Note: the PDK is modified. The flow below ran on IHP SG13G2 with a modified .lib file, in which the cells' delays, pin capacitances and power were randomly rescaled. The results are therefore not those of the original IHP SG13G2. The other PDK files (.lef, .gds, wire RC) are unchanged.

`config.mk`:
```
export PLATFORM = ihp-sg13g2
export DESIGN_NAME = add_sub_normalize_pipe_flat
export DESIGN_NICKNAME = d
export VERILOG_FILES = /design/src/rtl/add_sub_pkg.sv /design/src/rtl/add_sub_normalize_pipe_if.sv /design/src/rtl/add_sub_lzc.sv /design/src/rtl/add_sub_normalize_pipe.sv /design/src/flat_wrapper.sv
export SDC_FILE = /design/constraint.sdc
export NUM_CORES = 1
export LEC_CHECK = 0
export ABC_AREA = 1
export BUFFER_PORTS_ARGS = -buffer_cell sg13g2_buf_2
export CORE_UTILIZATION = 40
export CTS_CLUSTER_DIAMETER = 120
export DETAILED_ROUTE_END_ITERATION = 12
export LIB_FILES = /design/modified/sg13g2_stdcell_typ_1p20V_25C.lib
export PLACE_DENSITY = 0.69
export SYNTH_ARGS = -nofsm -noshare
export SYNTH_HDL_FRONTEND = slang
export SYNTH_HIERARCHICAL = 1
export SYNTH_SLANG_ARGS = --single-unit
```
`constraint.sdc`:
```
create_clock -name i_clk -period 7.8 [get_ports i_clk]
set_input_delay 0.39 -clock i_clk [delete_from_list [all_inputs] [get_ports i_clk]]
set_output_delay 0.39 -clock i_clk [all_outputs]
set_load 0.01 [all_outputs]
```
`src/rtl/add_sub_pkg.sv`:
```
// Shared widths, special encodings and the per-stage record for the add/sub normalizer.
package add_sub_pkg;

  localparam int SIZE_EXP  = 8;
  localparam int SIZE_FRAC = 23;
  localparam int SIZE_MANT = SIZE_FRAC + 5;
  localparam int SIZE_DATA = 1 + SIZE_EXP + SIZE_FRAC;
  localparam int LZC_W     = $clog2(SIZE_MANT);

  localparam logic [SIZE_EXP-1:0]  EXP_MAX = 8'hFF;
  localparam logic [SIZE_DATA-1:0] QNAN    = 32'h7FC00000;

  typedef enum logic [1:0] {
    NORMAL,
    ZERO,
    INF,
    NAN
  } kind_e;

  typedef struct packed {
    logic                 valid;
    logic                 sign;
    logic [SIZE_EXP-1:0]  exp;
    logic [SIZE_MANT-1:0] mant;
    kind_e                kind;
  } stage_t;

  function automatic logic [SIZE_DATA-1:0] inf_word(input logic sign);
    return {sign, EXP_MAX, {SIZE_FRAC{1'b0}}};
  endfunction

endpackage

```
`src/rtl/add_sub_normalize_pipe_if.sv`:
```
// Operand/result handshake bundle; slave is the normalizer, master is its environment.
interface add_sub_normalize_pipe_if;
  import add_sub_pkg::*;

  logic                 i_valid;
  logic                 o_ready;
  logic                 i_sign;
  logic [SIZE_EXP-1:0]  i_exp;
  logic [SIZE_MANT-1:0] i_mant;
  logic                 o_valid;
  logic                 i_ready;
  logic [SIZE_DATA-1:0] o_result;

  modport slave (
    input  i_valid, i_sign, i_exp, i_mant, i_ready,
    output o_ready, o_valid, o_result
  );

  modport master (
    output i_valid, i_sign, i_exp, i_mant, i_ready,
    input  o_ready, o_valid, o_result
  );

endinterface

```
`src/rtl/add_sub_lzc.sv`:
```
// Combinational leading-zero counter; an all-zero input returns WIDTH.
module add_sub_lzc #(
  parameter int WIDTH = 27,
  parameter int CNT_W = $clog2(WIDTH + 1)
) (
  input  logic [WIDTH-1:0] data_i,
  output logic [CNT_W-1:0] cnt_o
);

  // Scanning upward lets the highest set bit be the last (winning) assignment.
  always_comb begin
    cnt_o = CNT_W'(WIDTH);
    for (int i = 0; i < WIDTH; i++) begin
      if (data_i[i]) cnt_o = CNT_W'(WIDTH - 1 - i);
    end
  end

endmodule

```
`src/rtl/add_sub_normalize_pipe.sv`:
```
// Normalize, round-to-nearest-even and pack the raw add/sub result: 3 cycles, 1 per cycle.
// A held output (o_valid & ~i_ready) freezes every stage and drops o_ready.
module add_sub_normalize_pipe
  import add_sub_pkg::*;
(
  input  logic                   i_clk,
  input  logic                   i_rst,
  add_sub_normalize_pipe_if.slave bus
);

  logic en;
  assign en          = ~bus.o_valid | bus.i_ready;
  assign bus.o_ready = en;

  stage_t               s1_d, s1_q, s2_d, s2_q;
  logic [LZC_W-1:0]     lzc_cnt, s1_lzc_d, s1_lzc_q;
  logic                 s3_valid_q;
  logic [SIZE_DATA-1:0] result_d, result_q;

  add_sub_lzc #(
    .WIDTH (SIZE_MANT - 1),
    .CNT_W (LZC_W)
  ) u_lzc (
    .data_i (bus.i_mant[SIZE_MANT-2:0]),
    .cnt_o  (lzc_cnt)
  );

  // Stage 1: classify, absorb a carry-out, pick the left-shift amount.
  always_comb begin
    s1_d.valid = bus.i_valid;
    s1_d.sign  = bus.i_sign;
    s1_d.exp   = bus.i_exp;
    s1_d.mant  = bus.i_mant;
    s1_d.kind  = NORMAL;
    s1_lzc_d   = '0;
    if (bus.i_exp == EXP_MAX) begin
      s1_d.kind = (|bus.i_mant[SIZE_MANT-3:3]) ? NAN : INF;
    end else if (bus.i_mant[SIZE_MANT-1]) begin
      s1_d.mant = {1'b0, bus.i_mant[SIZE_MANT-1:2], |bus.i_mant[1:0]};
      s1_d.exp  = bus.i_exp + SIZE_EXP'(1);
    end else if (bus.i_mant == '0) begin
      s1_d.kind = ZERO;
    end else begin
      s1_lzc_d = lzc_cnt;
    end
  end

  // Stage 2: shift left and lower the exponent; a non-positive exponent flushes to zero.
  logic signed [SIZE_EXP:0] exp_adj;
  assign exp_adj = $signed({1'b0, s1_q.exp})
                 - $signed({{(SIZE_EXP + 1 - LZC_W){1'b0}}, s1_lzc_q});

  always_comb begin
    s2_d = s1_q;
    if (s1_q.kind == NORMAL) begin
      if (s1_q.exp == EXP_MAX) begin
        s2_d.kind = INF;
      end else if (exp_adj[SIZE_EXP] || (exp_adj == '0)) begin
        s2_d.kind = ZERO;
      end else begin
        s2_d.exp  = exp_adj[SIZE_EXP-1:0];
        s2_d.mant = s1_q.mant << s1_lzc_q;
      end
    end
  end

  // Stage 3: RNE on guard/round/sticky, then pack.
  logic                  round_up;
  logic [SIZE_FRAC+1:0]  sig;
  logic [SIZE_EXP-1:0]   exp_r;
  logic [SIZE_FRAC-1:0]  frac;

  assign round_up = s2_q.mant[2] & (s2_q.mant[1] | s2_q.mant[0] | s2_q.mant[3]);
  assign sig      = s2_q.mant[SIZE_MANT-1:3] + {{(SIZE_FRAC + 1){1'b0}}, round_up};
  assign exp_r    = s2_q.exp + {{(SIZE_EXP - 1){1'b0}}, sig[SIZE_FRAC+1]};
  // A rounding overflow leaves sig at exactly 2.0, so the shifted fraction is zero.
  assign frac     = sig[SIZE_FRAC+1] ? sig[SIZE_FRAC:1] : sig[SIZE_FRAC-1:0];

  always_comb begin
    result_d = '0;
    case (s2_q.kind)
      NORMAL:  result_d = (exp_r == EXP_MAX) ? inf_word(s2_q.sign)
                                             : {s2_q.sign, exp_r, frac};
      ZERO:    result_d = {s2_q.sign, {(SIZE_DATA - 1){1'b0}}};
      INF:     result_d = inf_word(s2_q.sign);
      NAN:     result_d = QNAN;
      default: result_d = '0;
    endcase
  end

  always_ff @(posedge i_clk) begin
    if (i_rst) begin
      s1_q       <= '0;
      s1_lzc_q   <= '0;
      s2_q       <= '0;
      s3_valid_q <= 1'b0;
      result_q   <= '0;
    end else if (en) begin
      s1_q       <= s1_d;
      s1_lzc_q   <= s1_lzc_d;
      s2_q       <= s2_d;
      s3_valid_q <= s2_q.valid;
      result_q   <= result_d;
    end
  end

  assign bus.o_valid  = s3_valid_q;
  assign bus.o_result = result_q;

endmodule

```
`src/flat_wrapper.sv`:
```
// flat-port wrapper written by rule: the top's interface ports become plain ports
module add_sub_normalize_pipe_flat import add_sub_pkg::*;
  (i_clk, i_rst, bus_i_valid, bus_i_sign, bus_i_exp, bus_i_mant, bus_i_ready, bus_o_ready, bus_o_valid, bus_o_result);
  add_sub_normalize_pipe_if bus_i ();
  input  logic i_clk;
  input  logic i_rst;
  input wire logic [$bits(bus_i.i_valid)-1:0] bus_i_valid;
  input wire logic [$bits(bus_i.i_sign)-1:0] bus_i_sign;
  input wire logic [$bits(bus_i.i_exp)-1:0] bus_i_exp;
  input wire logic [$bits(bus_i.i_mant)-1:0] bus_i_mant;
  input wire logic [$bits(bus_i.i_ready)-1:0] bus_i_ready;
  output wire logic [$bits(bus_i.o_ready)-1:0] bus_o_ready;
  output wire logic [$bits(bus_i.o_valid)-1:0] bus_o_valid;
  output wire logic [$bits(bus_i.o_result)-1:0] bus_o_result;
  assign bus_i.i_valid = bus_i_valid;
  assign bus_i.i_sign = bus_i_sign;
  assign bus_i.i_exp = bus_i_exp;
  assign bus_i.i_mant = bus_i_mant;
  assign bus_i.i_ready = bus_i_ready;
  assign bus_o_ready = bus_i.o_ready;
  assign bus_o_valid = bus_i.o_valid;
  assign bus_o_result = bus_i.o_result;
  add_sub_normalize_pipe u_core (.i_clk(i_clk), .i_rst(i_rst), .bus(bus_i));
endmodule
```
`ihp-sg13g2_excerpts/config.mk`:
```
# Some lines of ihp-sg13g2/config.mk
# A value set with ?= is a default, which the design's own settings replace.
export DONT_USE_CELLS += \
sg13g2_lgcp_1 \
sg13g2_sighold \
sg13g2_slgcp_1 \
sg13g2_dfrbp_2
export IO_PLACER_V ?= Metal2
export IO_PLACER_H ?= Metal3
export CORE_MARGIN ?= 17.5
export PLACE_DENSITY ?= 0.65
export MIN_ROUTING_LAYER    ?= Metal2
export MAX_ROUTING_LAYER    ?= Metal5
```
`ihp-sg13g2_excerpts/tech.lef`:
```
# Some lines of ihp-sg13g2/lef/sg13g2_tech.lef
LAYER Metal1
  TYPE ROUTING ;
  DIRECTION HORIZONTAL ;
  PITCH 0.42 ;
  WIDTH 0.16 ;
END Metal1
LAYER Metal2
  TYPE ROUTING ;
  DIRECTION VERTICAL ;
  PITCH 0.48 ;
  WIDTH 0.20 ;
END Metal2
LAYER Metal3
  TYPE ROUTING ;
  DIRECTION HORIZONTAL ;
  PITCH 0.42 ;
  WIDTH 0.20 ;
END Metal3
LAYER Metal4
  TYPE ROUTING ;
  DIRECTION VERTICAL ;
  PITCH 0.48 ;
  WIDTH 0.20 ;
END Metal4
LAYER Metal5
  TYPE ROUTING ;
  DIRECTION HORIZONTAL ;
  PITCH 0.42 ;
  WIDTH 0.20 ;
END Metal5
# Some lines of ihp-sg13g2/lef/sg13g2_stdcell.lef
SITE CoreSite
  CLASS CORE ;
  SIZE 0.48 BY 3.78 ;
END CoreSite
```
`ihp-sg13g2_excerpts/setRC.tcl`:
```
# Some lines of ihp-sg13g2/setRC.tcl
# Resistance in kohm and capacitance in pF, per um of wire. Final timing uses extracted values instead.
set_layer_rc -layer Metal2 -resistance 2.53519E-03 -capacitance 1.69121E-04
set_layer_rc -layer Metal3 -resistance 1.54329E-03 -capacitance 1.82832E-04
set_layer_rc -layer Metal4 -resistance 6.31424E-04 -capacitance 1.66454E-04
set_layer_rc -layer Metal5 -resistance 6.84051E-04 -capacitance 8.57431E-05
set_wire_rc -signal -resistance 2.07259E-03 -capacitance 1.73072E-04
set_wire_rc -clock -resistance 2.48603E-03 -capacitance 1.44812E-04
```
`ihp-sg13g2_excerpts/modified/cells.lib`:
```
/* modified .lib: these are not the original PDK's values */
/* An excerpt, not the whole library; the values are the modified ones that the flow read. Cells:
   for some kinds of gate, the type with the most total area after synthesis of the first run. Some
   cells of the worst setup path after synthesis of the first run are included. Some of that path's
   arcs have their delay table, with only the index points near the path's slews and loads. The
   other tables are samples, cut to their first index points. Other cells, attributes and tables are
   omitted. */
/* /design/modified/sg13g2_stdcell_typ_1p20V_25C.lib (modified) */
library (sg13g2_stdcell_typ_1p20V_25C) {
  delay_model : table_lookup;
  capacitive_load_unit (1,pf);
  leakage_power_unit : "1pW";
  time_unit : "1ns";
  voltage_unit : "1V";
  nom_voltage : 1.2;
  power_lut_template (POWER_7x7ds1) {
    variable_1 : input_transition_time;
    variable_2 : total_output_net_capacitance;
  }
  lu_table_template (TIMING_DELAY_7x7ds1) {
    variable_1 : input_net_transition;
    variable_2 : total_output_net_capacitance;
  }
  power_lut_template (passive_POWER_7x1ds1) {
    variable_1 : input_transition_time;
  }
  cell (sg13g2_a21oi_1) {
    area : 9.072;
    cell_leakage_power : 124.78;
    pin (Y) {
      direction : "output";
      function : "!((A1*A2)+B1)";
      max_capacitance : 0.3;
      internal_power () {
        related_pin : "B1";
        rise_power (POWER_7x7ds1) {
          index_1 ("0.0186, 0.0966, 0.174");
          index_2 ("0.001, 0.0234, 0.039");
          values ( \
            "0.00187406, 0.00224798, 0.00221348", \
            "0.00182439, 0.00204001, 0.00208015", \
            "0.00195308, 0.00197604, 0.00202576" \
          );
        }
      }
    }
    pin (A1) {
      direction : "input";
      capacitance : 0.00322489;
    }
    pin (A2) {
      direction : "input";
      capacitance : 0.00326295;
    }
    pin (B1) {
      direction : "input";
      capacitance : 0.00307977;
    }
  }
  cell (sg13g2_a21oi_2) {
    area : 14.5152;
    pin (Y) {
      direction : "output";
      function : "!((A1*A2)+B1)";
      max_capacitance : 0.6;
      timing () {
        related_pin : "A1";
        timing_sense : negative_unate;
        timing_type : combinational;
        cell_fall (TIMING_DELAY_7x7ds1) {
          index_1 ("0.0186, 0.0966, 0.174");
          index_2 ("0.001, 0.0468, 0.078");
          values ( \
            "0.0537808, 0.199107, 0.294759", \
            "0.0949486, 0.261733, 0.358072", \
            "0.120191, 0.316609, 0.418495" \
          );
        }
      }
    }
    pin (A1) {
      direction : "input";
      capacitance : 0.00621995;
    }
    pin (A2) {
      direction : "input";
      capacitance : 0.0065059;
    }
    pin (B1) {
      direction : "input";
      capacitance : 0.00603492;
    }
  }
  cell (sg13g2_and3_1) {
    area : 12.7008;
    cell_leakage_power : 121.729;
    pin (X) {
      direction : "output";
      function : "(A*B*C)";
      max_capacitance : 0.3;
      timing () {
        related_pin : "A";
        timing_sense : positive_unate;
        timing_type : combinational;
        cell_rise (TIMING_DELAY_7x7ds1) {
          index_1 ("0.0186, 0.0966, 0.174");
          index_2 ("0.001, 0.0234, 0.039");
          values ( \
            "0.166316, 0.30619, 0.387521", \
            "0.225145, 0.365963, 0.447828", \
            "0.267971, 0.411629, 0.493534" \
          );
        }
      }
    }
    pin (A) {
      direction : "input";
      capacitance : 0.00218072;
    }
    pin (B) {
      direction : "input";
      capacitance : 0.00216239;
    }
    pin (C) {
      direction : "input";
      capacitance : 0.00216933;
    }
  }
  cell (sg13g2_buf_1) {
    area : 7.2576;
    cell_leakage_power : 86.0473;
    pin (X) {
      direction : "output";
      function : "A";
      max_capacitance : 0.3;
    }
    pin (A) {
      direction : "input";
      capacitance : 0.00226339;
    }
  }
  cell (sg13g2_buf_4) {
    area : 14.5152;
    pin (X) {
      direction : "output";
      function : "A";
      max_capacitance : 1.2;
      timing () {
        related_pin : "A";
        timing_sense : positive_unate;
        timing_type : combinational;
        cell_rise (TIMING_DELAY_7x7ds1) {
          index_1 ("0.0966, 0.174, 0.3294");
          index_2 ("0.001, 0.0936");
          values ( \
            "0.15421, 0.259415", \
            "0.194635, 0.303228", \
            "0.254842, 0.370786" \
          );
        }
      }
    }
    pin (A) {
      direction : "input";
      capacitance : 0.00370215;
    }
  }
  cell (sg13g2_dfrbpq_1) {
    area : 48.9888;
    cell_leakage_power : 387.992;
    pin (Q) {
      direction : "output";
      function : "IQ";
      max_capacitance : 0.3;
      timing () {
        related_pin : "CLK";
        timing_sense : non_unate;
        timing_type : rising_edge;
        cell_rise (TIMING_DELAY_7x7ds1) {
          index_1 ("0.0186, 0.0966");
          index_2 ("0.001, 0.0234, 0.039");
          values ( \
            "0.187574, 0.265867, 0.317846", \
            "0.23266, 0.311642, 0.363761" \
          );
        }
      }
    }
    pin (CLK) {
      direction : "input";
      capacitance : 0.00221574;
      internal_power () {
        rise_power (passive_POWER_7x1ds1) {
          index_1 ("0.0186, 0.0966");
          values ( \
            "0.0109363, 0.0105539" \
          );
        }
      }
    }
    pin (D) {
      direction : "input";
      capacitance : 0.0011357;
    }
    pin (RESET_B) {
      direction : "input";
      capacitance : 0.00406933;
    }
    ff (IQ,IQN) {
      clear : "RESET_B'";
      clocked_on : "CLK";
      next_state : "D";
    }
  }
  cell (sg13g2_inv_1) {
    area : 5.4432;
    cell_leakage_power : 54.1828;
    pin (Y) {
      direction : "output";
      function : "!(A)";
      max_capacitance : 0.3;
      timing () {
        related_pin : "A";
        timing_sense : negative_unate;
        timing_type : combinational;
        cell_rise (TIMING_DELAY_7x7ds1) {
          index_1 ("0.0186, 0.0966, 0.174");
          index_2 ("0.001, 0.0234, 0.039");
          values ( \
            "0.0372221, 0.153663, 0.231928", \
            "0.0720985, 0.230556, 0.311939", \
            "0.0895213, 0.291464, 0.382339" \
          );
        }
      }
    }
    pin (A) {
      direction : "input";
      capacitance : 0.00329757;
    }
  }
  cell (sg13g2_mux2_1) {
    area : 18.144;
    cell_leakage_power : 206.925;
    pin (X) {
      direction : "output";
      function : "(!S*A0)+(S*A1)";
      max_capacitance : 0.3;
      timing () {
        related_pin : "A0";
        timing_sense : positive_unate;
        timing_type : combinational;
        cell_rise (TIMING_DELAY_7x7ds1) {
          index_1 ("0.0186, 0.0966");
          index_2 ("0.001, 0.0234");
          values ( \
            "0.0777625, 0.147273", \
            "0.112718, 0.182556" \
          );
        }
      }
    }
    pin (A0) {
      direction : "input";
      capacitance : 0.00305861;
    }
    pin (A1) {
      direction : "input";
      capacitance : 0.00317307;
    }
    pin (S) {
      direction : "input";
      capacitance : 0.00555534;
    }
  }
  cell (sg13g2_nand2_1) {
    area : 7.2576;
    cell_leakage_power : 43.8726;
    pin (Y) {
      direction : "output";
      function : "!(A*B)";
      max_capacitance : 0.3;
    }
    pin (A) {
      direction : "input";
      capacitance : 0.00334768;
    }
    pin (B) {
      direction : "input";
      capacitance : 0.00345462;
    }
  }
  cell (sg13g2_nand3_1) {
    area : 9.072;
    pin (Y) {
      direction : "output";
      function : "!(A*B*C)";
      max_capacitance : 0.3;
      timing () {
        related_pin : "A";
        timing_sense : negative_unate;
        timing_type : combinational;
        cell_fall (TIMING_DELAY_7x7ds1) {
          index_1 ("0.0186, 0.0966, 0.174, 0.3294");
          index_2 ("0.001, 0.0234");
          values ( \
            "0.0606228, 0.248735", \
            "0.0958004, 0.299572", \
            "0.118174, 0.348214", \
            "0.149241, 0.429466" \
          );
        }
      }
    }
    pin (A) {
      direction : "input";
      capacitance : 0.00334053;
    }
    pin (B) {
      direction : "input";
      capacitance : 0.00349101;
    }
    pin (C) {
      direction : "input";
      capacitance : 0.00345584;
    }
  }
  cell (sg13g2_nor2_1) {
    area : 7.2576;
    cell_leakage_power : 84.582;
    pin (Y) {
      direction : "output";
      function : "!(A+B)";
      max_capacitance : 0.3;
    }
    pin (A) {
      direction : "input";
      capacitance : 0.00252376;
    }
    pin (B) {
      direction : "input";
      capacitance : 0.00242282;
    }
  }
  cell (sg13g2_nor3_2) {
    area : 16.3296;
    pin (Y) {
      direction : "output";
      function : "!(A+B+C)";
      max_capacitance : 0.6;
      timing () {
        related_pin : "C";
        timing_sense : negative_unate;
        timing_type : combinational;
        cell_rise (TIMING_DELAY_7x7ds1) {
          index_1 ("0.0966, 0.174, 0.3294");
          index_2 ("0.001, 0.0468");
          values ( \
            "0.105682, 0.429915", \
            "0.127362, 0.476441", \
            "0.15715, 0.566668" \
          );
        }
      }
    }
    pin (A) {
      direction : "input";
      capacitance : 0.00478054;
    }
    pin (B) {
      direction : "input";
      capacitance : 0.00477399;
    }
    pin (C) {
      direction : "input";
      capacitance : 0.00462464;
    }
  }
  cell (sg13g2_o21ai_1) {
    area : 9.072;
    cell_leakage_power : 72.1848;
    pin (Y) {
      direction : "output";
      function : "!((A1+A2)*B1)";
      max_capacitance : 0.3;
      timing () {
        related_pin : "A1";
        timing_sense : negative_unate;
        timing_type : combinational;
        cell_rise (TIMING_DELAY_7x7ds1) {
          index_1 ("0.0186, 0.0966, 0.174");
          index_2 ("0.001, 0.0234");
          values ( \
            "0.0748625, 0.250462", \
            "0.10679, 0.286756", \
            "0.12755, 0.317817" \
          );
        }
      }
      internal_power () {
        related_pin : "B1";
        rise_power (POWER_7x7ds1) {
          index_1 ("0.0186, 0.0966");
          index_2 ("0.001, 0.0234, 0.039");
          values ( \
            "0.00141543, 0.00184466, 0.00183829", \
            "0.00128725, 0.0016474, 0.00167997" \
          );
        }
      }
    }
    pin (A1) {
      direction : "input";
      capacitance : 0.00394471;
    }
    pin (A2) {
      direction : "input";
      capacitance : 0.0039085;
    }
    pin (B1) {
      direction : "input";
      capacitance : 0.00375527;
    }
  }
  cell (sg13g2_tiehi) {
    area : 7.2576;
    cell_leakage_power : 40.0656;
    pin (L_HI) {
      direction : "output";
      function : "1";
    }
  }
  cell (sg13g2_xnor2_1) {
    area : 14.5152;
    cell_leakage_power : 169.447;
    pin (Y) {
      direction : "output";
      function : "!(A^B)";
      max_capacitance : 0.3;
      timing () {
        related_pin : "B";
        timing_sense : non_unate;
        timing_type : combinational;
        cell_rise (TIMING_DELAY_7x7ds1) {
          index_1 ("0.174, 0.3294");
          index_2 ("0.001, 0.0234, 0.039");
          values ( \
            "0.123007, 0.330656, 0.451148", \
            "0.154715, 0.409857, 0.541472" \
          );
        }
      }
    }
    pin (A) {
      direction : "input";
      capacitance : 0.00517205;
    }
    pin (B) {
      direction : "input";
      capacitance : 0.00468125;
    }
  }
}
```
Results with the modified .lib:
== Use of the excerpt's cells after synthesis of the first run ==
{| class="wikitable"
|+ Cells by type
! cell !! count !! total area (um^2)
|-
| dfrbpq_1 || 118 || 5780.7
|-
| o21ai_1 || 181 || 1642.0
|-
| a21oi_1 || 149 || 1351.7
|-
| nand2_1 || 153 || 1110.4
|-
| inv_1 || 114 || 620.5
|-
| nand3_1 || 68 || 616.9
|-
| buf_1 || 74 || 537.1
|-
| xnor2_1 || 34 || 493.5
|-
| mux2_1 || 23 || 417.3
|-
| nor2_1 || 48 || 348.4
|-
| nor3_2 || 4 || 65.3
|-
| a21oi_2 || 2 || 29.0
|-
| buf_4 || 2 || 29.0
|-
| and3_1 || 2 || 25.4
|-
| tiehi || 1 || 7.3
|-
| types not in the excerpt (15) || 163 || 1828.6
|-
| total || 1136 || 14903.1
|}

== Cell delays on the worst setup path before layout of the first run ==
OpenSTA, ideal clock, no wires.

* Path type: reg-to-reg
* Launch clock arrival: 0.0000 ns

{| class="wikitable"
|+ Arc by arc
! cell !! timing arc !! transitions !! input slew (ns) !! fanout !! output load (pF) !! cell delay (ns)
|-
| dfrbpq_1 || CLK->Q || rise->rise || 0.0000 || 4 || 0.0147 || 0.2246
|-
| nand3_1 || A->Y || rise->fall || 0.0836 || 3 || 0.0115 || 0.1843
|-
| nor3_2 || C->Y || fall->rise || 0.1716 || 3 || 0.0100 || 0.1950
|-
| nand4_1 || A->Y || rise->fall || 0.1811 || 4 || 0.0134 || 0.2963
|-
| nor3_2 || C->Y || fall->rise || 0.2717 || 3 || 0.0100 || 0.2219
|-
| nand4_1 || A->Y || rise->fall || 0.2019 || 4 || 0.0149 || 0.3239
|-
| nor3_2 || C->Y || fall->rise || 0.2969 || 5 || 0.0182 || 0.2996
|-
| nand4_1 || A->Y || rise->fall || 0.2786 || 2 || 0.0079 || 0.2599
|-
| xnor2_1 || B->Y || fall->rise || 0.2204 || 1 || 0.0039 || 0.1608
|-
| buf_4 || A->X || rise->rise || 0.1250 || 9 || 0.0287 || 0.2009
|-
| nand3_1 || A->Y || rise->fall || 0.0676 || 4 || 0.0135 || 0.1933
|-
| nor3_2 || C->Y || fall->rise || 0.1901 || 4 || 0.0138 || 0.2294
|-
| nand3_1 || A->Y || rise->fall || 0.2175 || 4 || 0.0142 || 0.2710
|-
| xnor2_1 || B->Y || fall->rise || 0.2296 || 2 || 0.0100 || 0.2245
|-
| nand2_2 || A->Y || rise->fall || 0.1878 || 5 || 0.0267 || 0.2010
|-
| buf_8 || A->X || fall->fall || 0.1595 || 10 || 0.0330 || 0.1809
|-
| nand3_1 || A->Y || fall->rise || 0.0455 || 1 || 0.0062 || 0.0690
|-
| a21oi_2 || A1->Y || rise->fall || 0.0906 || 1 || 0.0011 || 0.0923
|}

* Arrival time: 3.8286 ns
* Data required time: 7.6397 ns
* Setup slack: 3.8111 ns

Results with the modified .lib:
==> results of run 1 <==
==> routing by layer <==
| metal | vias to the layer above | global-route usage [%] | wire length (um) |
|---|---|---|---|
| Metal4 | 9 | 0.177 | 1100 |
| Metal3 | 163 | 13.9 | 14800 |
| Metal1 | 4398 | - | - |
| Metal5 | - | 0 | 72 |
| Metal2 | 3637 | 18.2 | 15200 |
==> worst max-delay path by stage <==
stage	end	depth (start not counted)	slack, ns	start
2_1_floorplan	u_core/bus.o_result[22]$_SDFFE_PP0P_	17	3.81	u_core/s2_q[4]$_SDFFE_PP0P_
3_3_place_gp	u_core/bus.o_result[4]$_SDFFE_PP0P_	17	2.85	u_core/s2_q[4]$_SDFFE_PP0P_
3_5_place_dp	u_core/bus.o_result[5]$_SDFFE_PP0P_	17	2.53	u_core/s2_q[4]$_SDFFE_PP0P_
4_1_cts	u_core/bus.o_result[4]$_SDFFE_PP0P_	17	2.54	u_core/s2_q[4]$_SDFFE_PP0P_
5_1_grt	u_core/bus.o_result[11]$_SDFFE_PP0P_	17	1.85	u_core/s2_q[4]$_SDFFE_PP0P_
6_report	u_core/bus.o_result[4]$_SDFFE_PP0P_	17	2.56	u_core/s2_q[4]$_SDFFE_PP0P_
==> logic make-up (layout without fill, tap and decap cells) <==
group	Yosys count	after routing	synth area share [%]
other cells	1	118	0.0487
xor+xnor	38	38	3.70
buf+inv	203	360	8.90
simple gates	379	379	21.6
compound gates	374	374	24.1
flops	118	118	38.8
mux	23	23	2.80
==> power by group through the flow <==
stage                     sequential (W)  combinational [W]  clock (W)
after floorplan                 0.000904           0.000154          0
after global placement          0.000909           0.000221          0
after detailed placement        0.000910           0.000224          0
after CTS                       0.000902           0.000225    0.00102
after global routing            0.000907           0.000254    0.00106
final                           0.000902           0.000225    0.00102
==> through the flow <==
step	util (%)	worst slack, ns	hold WS (ns)	total power (W)
finish	49.8	2.56	0.122	0.00214
global route	49.8	1.85	0.0968	0.00222
CTS	49.8	2.54	0.0847	0.00215
detailed placement	45.5	2.53	0.406	0.00113
global placement	45.5	2.85	0.392	0.00113
floorplan	-	3.81	0.376	0.00106
==> worst register-to-register path, stage by stage, from the launching register on <==
cell and delay (ns):
dfrbpq_1 0.26, nand3_1 0.24, nor3_2 0.23, nand4_1 0.37
nor3_2 0.27, nand4_1 0.39, nor3_2 0.42, nand4_1 0.31
xnor2_1 0.40, nand3_1 0.36, nor3_2 0.29, nand3_1 0.35
xnor2_1 0.25, nand2_2 0.11, buf_1 0.25, buf_1 0.28
nand3_1 0.17, a21oi_1 0.13
==> synth_stat cells (12+ instances only) <==
| library cell | number |
|---|---|
| a21oi_1 | 149 |
| a221oi_1 | 32 |
| buf_1 | 74 |
| dfrbpq_1 | 118 |
| inv_1 | 114 |
| mux2_1 | 23 |
| nand2_1 | 153 |
| nand2_2 | 21 |
| nand2b_1 | 27 |
| nand3_1 | 68 |
| nand4_1 | 14 |
| nor2_1 | 48 |
| nor2b_1 | 12 |
| o21ai_1 | 181 |
| xnor2_1 | 34 |
==> sequential cells by signal (all words and copies together) (netlist names) <==
| register | flops |
|---|---|
| u_core/s2_q | 40 |
| u_core/bus.o_result | 32 |
| u_core/bus.o_valid | 1 |
| u_core/s1_lzc_q | 5 |
| u_core/s1_q | 40 |
==> final cells by class <==
type | count | area, um^2
multi-input combinational | 814 | 7790
inverter | 120 | 668
fill | 2222 | 18300
sequential | 118 | 5780
timing repair buffer | 181 | 1450
tie | 118 | 856
clock buffer | 59 | 1580
==> flow_summary.ini, run 1 <==
[critical_path]
worstSetupPathType = reg2reg
regToRegStartpoint = u_core/s2_q[4]$_SDFFE_PP0P_
start_kind = flip-flop
reg2reg_depth = 17
critPathMaxStageDelay_ns = 0.42
path_buf_inv = 2
crit_chain = nand3_1 -> nor3_2 -> nand4_1 -> nor3_2 -> nand4_1 -> nor3_2 -> nand4_1 -> xnor2_1 -> nand3_1 -> nor3_2 -> nand3_1 -> xnor2_1 -> nand2_2 -> buf_1 -> buf_1 -> nand3_1 -> a21oi_1
cp-end-kind = flip-flop
path_max_fanout = 8
critPathTopFamily = simple AND/OR/NAND/NOR gates
arrival_ns = 5.62
r2r_end = u_core/bus.o_result[4]$_SDFFE_PP0P_
cp_slowest_cell = nor3_2
reg2reg_setup_slack_ns = 2.56
required_ns = 8.17

[die]
die_h_um = 228
start_util_pct = 41.0
design.die.area_um2 = 52000
rows = 50
core_um2 = 36400
taps = 0
die_w_um = 228
pin_count = 75

[routing]
first_pass_iters = 5
routedWlPerCell_um = 22.1
drt-initial-drc-count = 424
vias = 8207
via_per_inst = 5.82
drc = 0
ant_nets = 0
wirelength_um = 31100

[synthesis]
synth_area_leader_cell = dfrbpq_1
synth_seq_cells = 118
synth.area.top_cells = dfrbpq_1 39%, o21ai_1 11%, a21oi_1 9.1%, nand2_1 7.5%, inv_1 4.2%
syn_inst = 1136
yosysWarnings = 5
ys_types = 30
synthFlopType = dfrbpq_1
yosysTopAreaCellShare_pct = 38.8
yosysSeqAreaShare_pct = 38.8
avgSynthCellArea_um2 = 13.1
netlist_area_um2 = 14900

[timing]
max-slew-margin-rel_pct = 76.7
layout_min_cycle_time_ns = 5.24
rsz0062_at_grt = false
drv_fanout = 1
maxSlewViolCount = 0
setup_tns_ns = 0
hold_violations = 0
worst_pin_slew_ns = 0.584
fmax_ghz = 0.191
period_share_pct = 67.2
setup_viol = 0
fin_worst_skew_ns = 0.0112

[outcome]
status = complete, but fails checks
violations = fanout limit

[place]
io_buffers = 74
place.gp.congestion = 0.532
place_area_um2 = 16500
place_inst = 1351
dpl.hpwl_um = 24500

[global_routing]
grt_max_degree = 17
antenna_found_initial = 0
grt_pass1_wl_um = 49300
globalRouteTotalUtil_pct = 7.98
overflow = 0
grt_pass1_vias = 8314

[layout]
nNetsFinal = 1443
diodes = 0
final_cells = 1410
syn2layout_area_growth_pct = 21.6
drive_above_1_share_pct = 11.1
final_common_cell = o21ai_1
final_cell_mix = 181 x o21ai_1, 153 x nand2_1, 149 x a21oi_1
final_area_um2 = 18100

[clocking]
post_cts_resized = 0
ctsHoldBuffers = 0
insertion_delay_ns = 0.54
cts-root-buf = buf_8
cts_made_buffers = 49
clkSinkCount = 118
clock_path_buffers = 3
cts_tree = built
cts_max_level = 5
cts_setup_buffers = 0
clk_pin_slew_worst_paths_ns = 0.03

[power]
p_int_w = 0.00174
switching_share_pct = 18.8
combPwrFrac_pct = 10.5
ir_worst_vdd_mv = 3.77
switchingPower_w = 0.000403
p_per_area_nw_per_um2 = 118
clock_power_share_pct = 47.4
p_leak_nw = 862
seqPwrFrac_pct = 42.1

[min_path]
whs_endpoint = u_core/bus.o_result[19]$_SDFFE_PP0P_
hold-path-cell-count = 2
worstHoldStart = i_rst
min_path_type = in2reg

[flow_run]
maxCapViolCount = 0
Note: power is estimated with default switching activity, not from simulation.
==> run 2: changes to the inputs <==
- PLACE_DENSITY: 0.69 -> 0.71
- clock period: 7.8 -> 4.38 ns (I/O delays scaled with it)
Results with the modified .lib:
==> run 2 against run 1 <==
Compared with the run above: the run still ends with fanout limit unresolved; final cell count rose by 1.8%; clock skew fell by 0.0011 ns; fmax rose by 31%; critical path depth fell by 1; cell area rose by 1.4%; flip-flop and latch count did not move; sequential power rose by 78%.
==> flow_summary.ini, run 2 (synthesis gave the netlist of run 1 again) <==
[timing]
layout_min_cycle_time_ns = 4.00
setup_viol = 0
drv_fanout = 1
rsz0062_at_grt = true
fin_worst_skew_ns = 0.0101
hold_violations = 0
maxSlewViolCount = 0
setup_tns_ns = 0
fmax_ghz = 0.250
period_share_pct = 91.3
worst_pin_slew_ns = 0.564
max-slew-margin-rel_pct = 77.5

[die]
design.die.area_um2 = 52000
start_util_pct = 41.0
core_um2 = 36400
taps = 0
pin_count = 75
die_w_um = 228
rows = 50
die_h_um = 228

[place]
place_inst = 1359
place.gp.congestion = 0.528
dpl.hpwl_um = 24600
io_buffers = 74

[critical_path]
start_kind = flip-flop
crit_chain = nand3_1 -> nor3_2 -> nand4_1 -> nor3_2 -> nand4_1 -> nor3_2 -> nand4_1 -> xnor2_1 -> nand3_1 -> nor3_2 -> nand3_1 -> xnor2_1 -> nand2_2 -> buf_4 -> nand3_1 -> a21oi_2
required_ns = 4.75
critPathTopFamily = simple AND/OR/NAND/NOR gates
critPathMaxStageDelay_ns = 0.28
path_max_fanout = 8
cp_slowest_cell = nand4_1
arrival_ns = 4.37
worstSetupPathType = reg2reg
path_buf_inv = 1
cp-end-kind = flip-flop

[routing]
drt-initial-drc-count = 447
first_pass_iters = 7
vias = 8267
drc = 0
ant_nets = 0
routedWlPerCell_um = 21.7
via_per_inst = 5.76
wirelength_um = 31100

[global_routing]
antenna_found_initial = 0
grt_pass1_vias = 8378
globalRouteTotalUtil_pct = 8.00
grt_max_degree = 17
overflow = 0
grt_pass1_wl_um = 49700

[power]
ir_worst_vdd_mv = 4.53
combPwrFrac_pct = 10.8
p_int_w = 0.00310
seqPwrFrac_pct = 42.1
p_per_area_nw_per_um2 = 208
clock_power_share_pct = 47.1
switching_share_pct = 18.7
switchingPower_w = 0.000715
p_leak_nw = 860

[clocking]
clkSinkCount = 118
insertion_delay_ns = 0.54
cts_made_buffers = 49
clock_path_buffers = 3
cts_max_level = 5
clk_pin_slew_worst_paths_ns = 0.03
cts-root-buf = buf_8
cts_tree = built

[outcome]
status = complete, but fails checks
violations = fanout limit

[flow_run]
maxCapViolCount = 0

[layout]
nNetsFinal = 1468
syn2layout_area_growth_pct = 23.3
final_cells = 1435
final_cell_mix = 181 x o21ai_1, 153 x nand2_1, 149 x a21oi_1
utilization_pct = 50.5
drive_above_1_share_pct = 11.8
diodes = 0
final_common_cell = o21ai_1

[min_path]
min_path_type = in2reg
-- run 2: power groups by stage --
stage               logic [W]  registers (W)  clock network [W]
floorplan            0.000275        0.00161                  0
global placement     0.000397        0.00162                  0
detailed placement   0.000403        0.00162                  0
CTS                  0.000408        0.00161            0.00181
global route         0.000464        0.00161            0.00187
finish               0.000413        0.00161            0.00180
-- run 2: repair_timing --
item	in CTS	in global routing
resized for setup	0	10
hold buffers	4	0
setup buffers	1	12
setup endpoints to repair	2	32
hold endpoints to repair	6	0
cloned	0	0
pin swaps	1	13
-- run 2: worst paths after layout --
path	startpoint	endpoint	cells past startpoint	slack (ns)
max	u_core/s2_q[4]$_SDFFE_PP0P_	u_core/bus.o_result[22]$_SDFFE_PP0P_	16	0.38
min	bus_i_mant[22]	u_core/s1_q[24]$_SDFFE_PP0P_	3	0.03
min reg2reg	u_core/s1_q[39]$_SDFFE_PP0P_	u_core/s2_q[39]$_SDFFE_PP0P_	2	0.41
max reg2reg	u_core/s2_q[4]$_SDFFE_PP0P_	u_core/bus.o_result[22]$_SDFFE_PP0P_	16	0.38
-- run 2: area by class of cell --
| type | count | area (um^2) |
|---|---|---|
| clock buffers | 59 | 1580 |
| fillers | 2163 | 18000 |
| repair buffers | 206 | 1690 |
| tie cells | 118 | 856 |
| multi-input cells | 814 | 7790 |
| inverters | 120 | 671 |
| flip-flops and latches | 118 | 5780 |
-- run 2: per-layer routing --
layer	routed length, um	up-vias	GRT usage, %
Metal1	-	4444	-
Metal2	15200	3634	18.4
Metal3	14900	186	14.0
Metal4	1070	3	0.0337
Metal5	26	-	0
-- run 2: stage by stage --
| step | instance area [um^2] | hold slack (ns) | total power, W | setup slack (ns) |
|---|---|---|---|---|
| 6_report | 18400 | 0.0294 | 0.00382 | 0.382 |
| 5_1_grt | 18400 | 0.0178 | 0.00395 | -0.0770 |
| 4_1_cts | 18300 | 0.00211 | 0.00383 | 0.119 |
| 3_5_place_dp | 16600 | 0.400 | 0.00202 | -0.0272 |
| 3_3_place_gp | 16600 | 0.391 | 0.00201 | 0.225 |
| 2_1_floorplan | 15800 | 0.376 | 0.00188 | 0.391 |
-- run 2: tightest hold or removal path: stages --
cell and delay (ns):
buf_2 0.10, o21ai_1 0.12, a21oi_1 0.08
==> run 3: changes to the inputs <==
- PLACE_DENSITY: 0.71 -> unset
- PLACE_DENSITY_LB_ADDON: unset -> 0.2
Results with the modified .lib:
==> run 3 against run 2 <==
Compared with the run above: the run still ends with fanout limit unresolved; combinational power about the same; power about the same; routed wire length increased by 2.7%; clock power about the same; sequential power about the same; cell area decreased by 0.27%; hold slack got worse by 0.0035 ns; die area unchanged; largest power group unchanged.
==> flow_summary.ini, run 3 (synthesis gave the netlist of run 1 again) <==
[layout]
nNetsFinal = 1465
final_common_cell = o21ai_1
final_cell_mix = 181 x o21ai_1, 153 x nand2_1, 149 x a21oi_1
final_cells = 1432
drive_above_1_share_pct = 11.2
diodes = 0
seqCellArea_um2 = 5780
multi_input_area_um2 = 7790
syn2layout_area_growth_pct = 22.9
final_area_um2 = 18300
utilization_pct = 50.4
nFillCells = 2230

[timing]
rsz0062_at_grt = true
holdWs_ns = 0.0259
setup_viol = 0
fmax_ghz = 0.238
period_share_pct = 95.7
drv_fanout = 1
max-slew-margin-rel_pct = 78.8
layout_min_cycle_time_ns = 4.19
fin_worst_skew_ns = 0.00724
worst_pin_slew_ns = 0.531
setup_tns_ns = 0
maxSlewViolCount = 0
hold_violations = 0

[flow_run]
maxCapViolCount = 0

[min_path]
worstHoldStart = bus_i_mant[18]
min_path_type = in2reg
hold-path-cell-count = 3
whs_endpoint = u_core/s1_q[20]$_SDFFE_PP0P_

[global_routing]
antenna_found_initial = 0
grt_pass1_wl_um = 49700
overflow = 0
grt_pass1_vias = 8245
globalRouteTotalUtil_pct = 8.09
grt_max_degree = 17

[clocking]
cts-root-buf = buf_8
clock_path_buffers = 3
cts_max_level = 5
insertion_delay_ns = 0.54
clkSinkCount = 118
cts_made_buffers = 49
cts_tree = built
clk_pin_slew_worst_paths_ns = 0.03

[die]
die_h_um = 228
start_util_pct = 41.0
design.die.area_um2 = 52000
pin_count = 75
taps = 0
die_w_um = 228
rows = 50
core_um2 = 36400

[critical_path]
crit_start = u_core/s2_q[4]$_SDFFE_PP0P_
crit_chain = nand3_1 -> nor3_2 -> nand4_1 -> nor3_2 -> nand4_1 -> nor3_2 -> nand4_1 -> xnor2_1 -> nand3_1 -> nor3_2 -> nand3_1 -> xnor2_1 -> nand2_2 -> buf_1 -> nand3_1 -> a21oi_1
worstSetupPathType = reg2reg
reg2reg_setup_slack_ns = 0.19
start_kind = flip-flop
r2r_end = u_core/bus.o_result[21]$_SDFFE_PP0P_
critPathMaxStageDelay_ns = 0.37
required_ns = 4.75
arrival_ns = 4.56
cp_slowest_cell = nand4_1
path_max_fanout = 6
reg2reg_depth = 16
regToRegStartpoint = u_core/s2_q[4]$_SDFFE_PP0P_
cp-end-kind = flip-flop

[routing]
drc = 0
routedWlPerCell_um = 22.3
ant_nets = 0
via_per_inst = 5.80
drt-initial-drc-count = 464
wirelength_um = 32000
vias = 8310
first_pass_iters = 5

[power]
p_leak_nw = 855
ir_worst_vdd_mv = 10.6
p_per_area_nw_per_um2 = 209

[place]
place_inst = 1362
io_buffers = 74
place_area_um2 = 16600
place.gp.congestion = 0.520
dpl.hpwl_um = 25400

[outcome]
violations = fanout limit
status = complete, but fails checks
run 3: timing repair:
action	in CTS	in global routing
setup buffers	0	7
resized for setup	0	4
endpoints found under the hold margin	6	0
endpoints found under the setup margin	0	24
hold buffers	4	0
run 3: how the worst max path moves through the flow:
stage	end	slack, ns	cells after the start
floorplan	u_core/bus.o_result[22]$_SDFFE_PP0P_	0.39	17
global placement	u_core/bus.o_result[10]$_SDFFE_PP0P_	0.20	16
detailed placement	u_core/bus.o_result[6]$_SDFFE_PP0P_	0.08	16
CTS	u_core/bus.o_result[10]$_SDFFE_PP0P_	0.03	16
global route	u_core/bus.o_result[10]$_SDFFE_PP0P_	-0.22	16
finish	u_core/bus.o_result[21]$_SDFFE_PP0P_	0.19	16
run 3: area by class of cell:
cell class                      count  share of cell area [%]
Multi-Input combinational cell    814                    42.5
Sequential cell                   118                    31.5
Timing Repair Buffer              203                    9.02
Clock buffer                       59                    8.60
Tie cell                          118                    4.67
Inverter                          120                    3.64
run 3: critical path: cells and delay by family (launching register included):
family | cells | cell delay (ns)
flip-flops | 1 | 0.26
AO/OA/AOI/OAI | 1 | 0.14
AND/OR/NAND/NOR | 12 | 2.94
buffers and inverters | 1 | 0.21
XOR/XNOR | 2 | 0.47
run 3: power by group:
part	switching [W]	internal, W	total [W]
combinational	0.000256	0.000155	0.000411
sequential	0.0000510	0.00156	0.00161
clock	0.000412	0.00139	0.00180
run 3: layer usage:
layer / wire (um) / GRT usage (%) / vias up / share of wire, %
Metal4: 802 / 0.0674 / 2 / 2.5
Metal3: 15200 / 14.0 / 141 / 47
Metal1: - / - / 4442 / -
Metal5: 2 / 0 / - / 0.0063
Metal2: 16000 / 18.7 / 3725 / 50
run 3: metrics by stage:
step / total power, W / worst slack, ns
2_1_floorplan: 0.00188 / 0.391
3_3_place_gp: 0.00202 / 0.204
3_5_place_dp: 0.00203 / 0.0806
4_1_cts: 0.00384 / 0.0309
5_1_grt: 0.00396 / -0.217
6_report: 0.00382 / 0.187
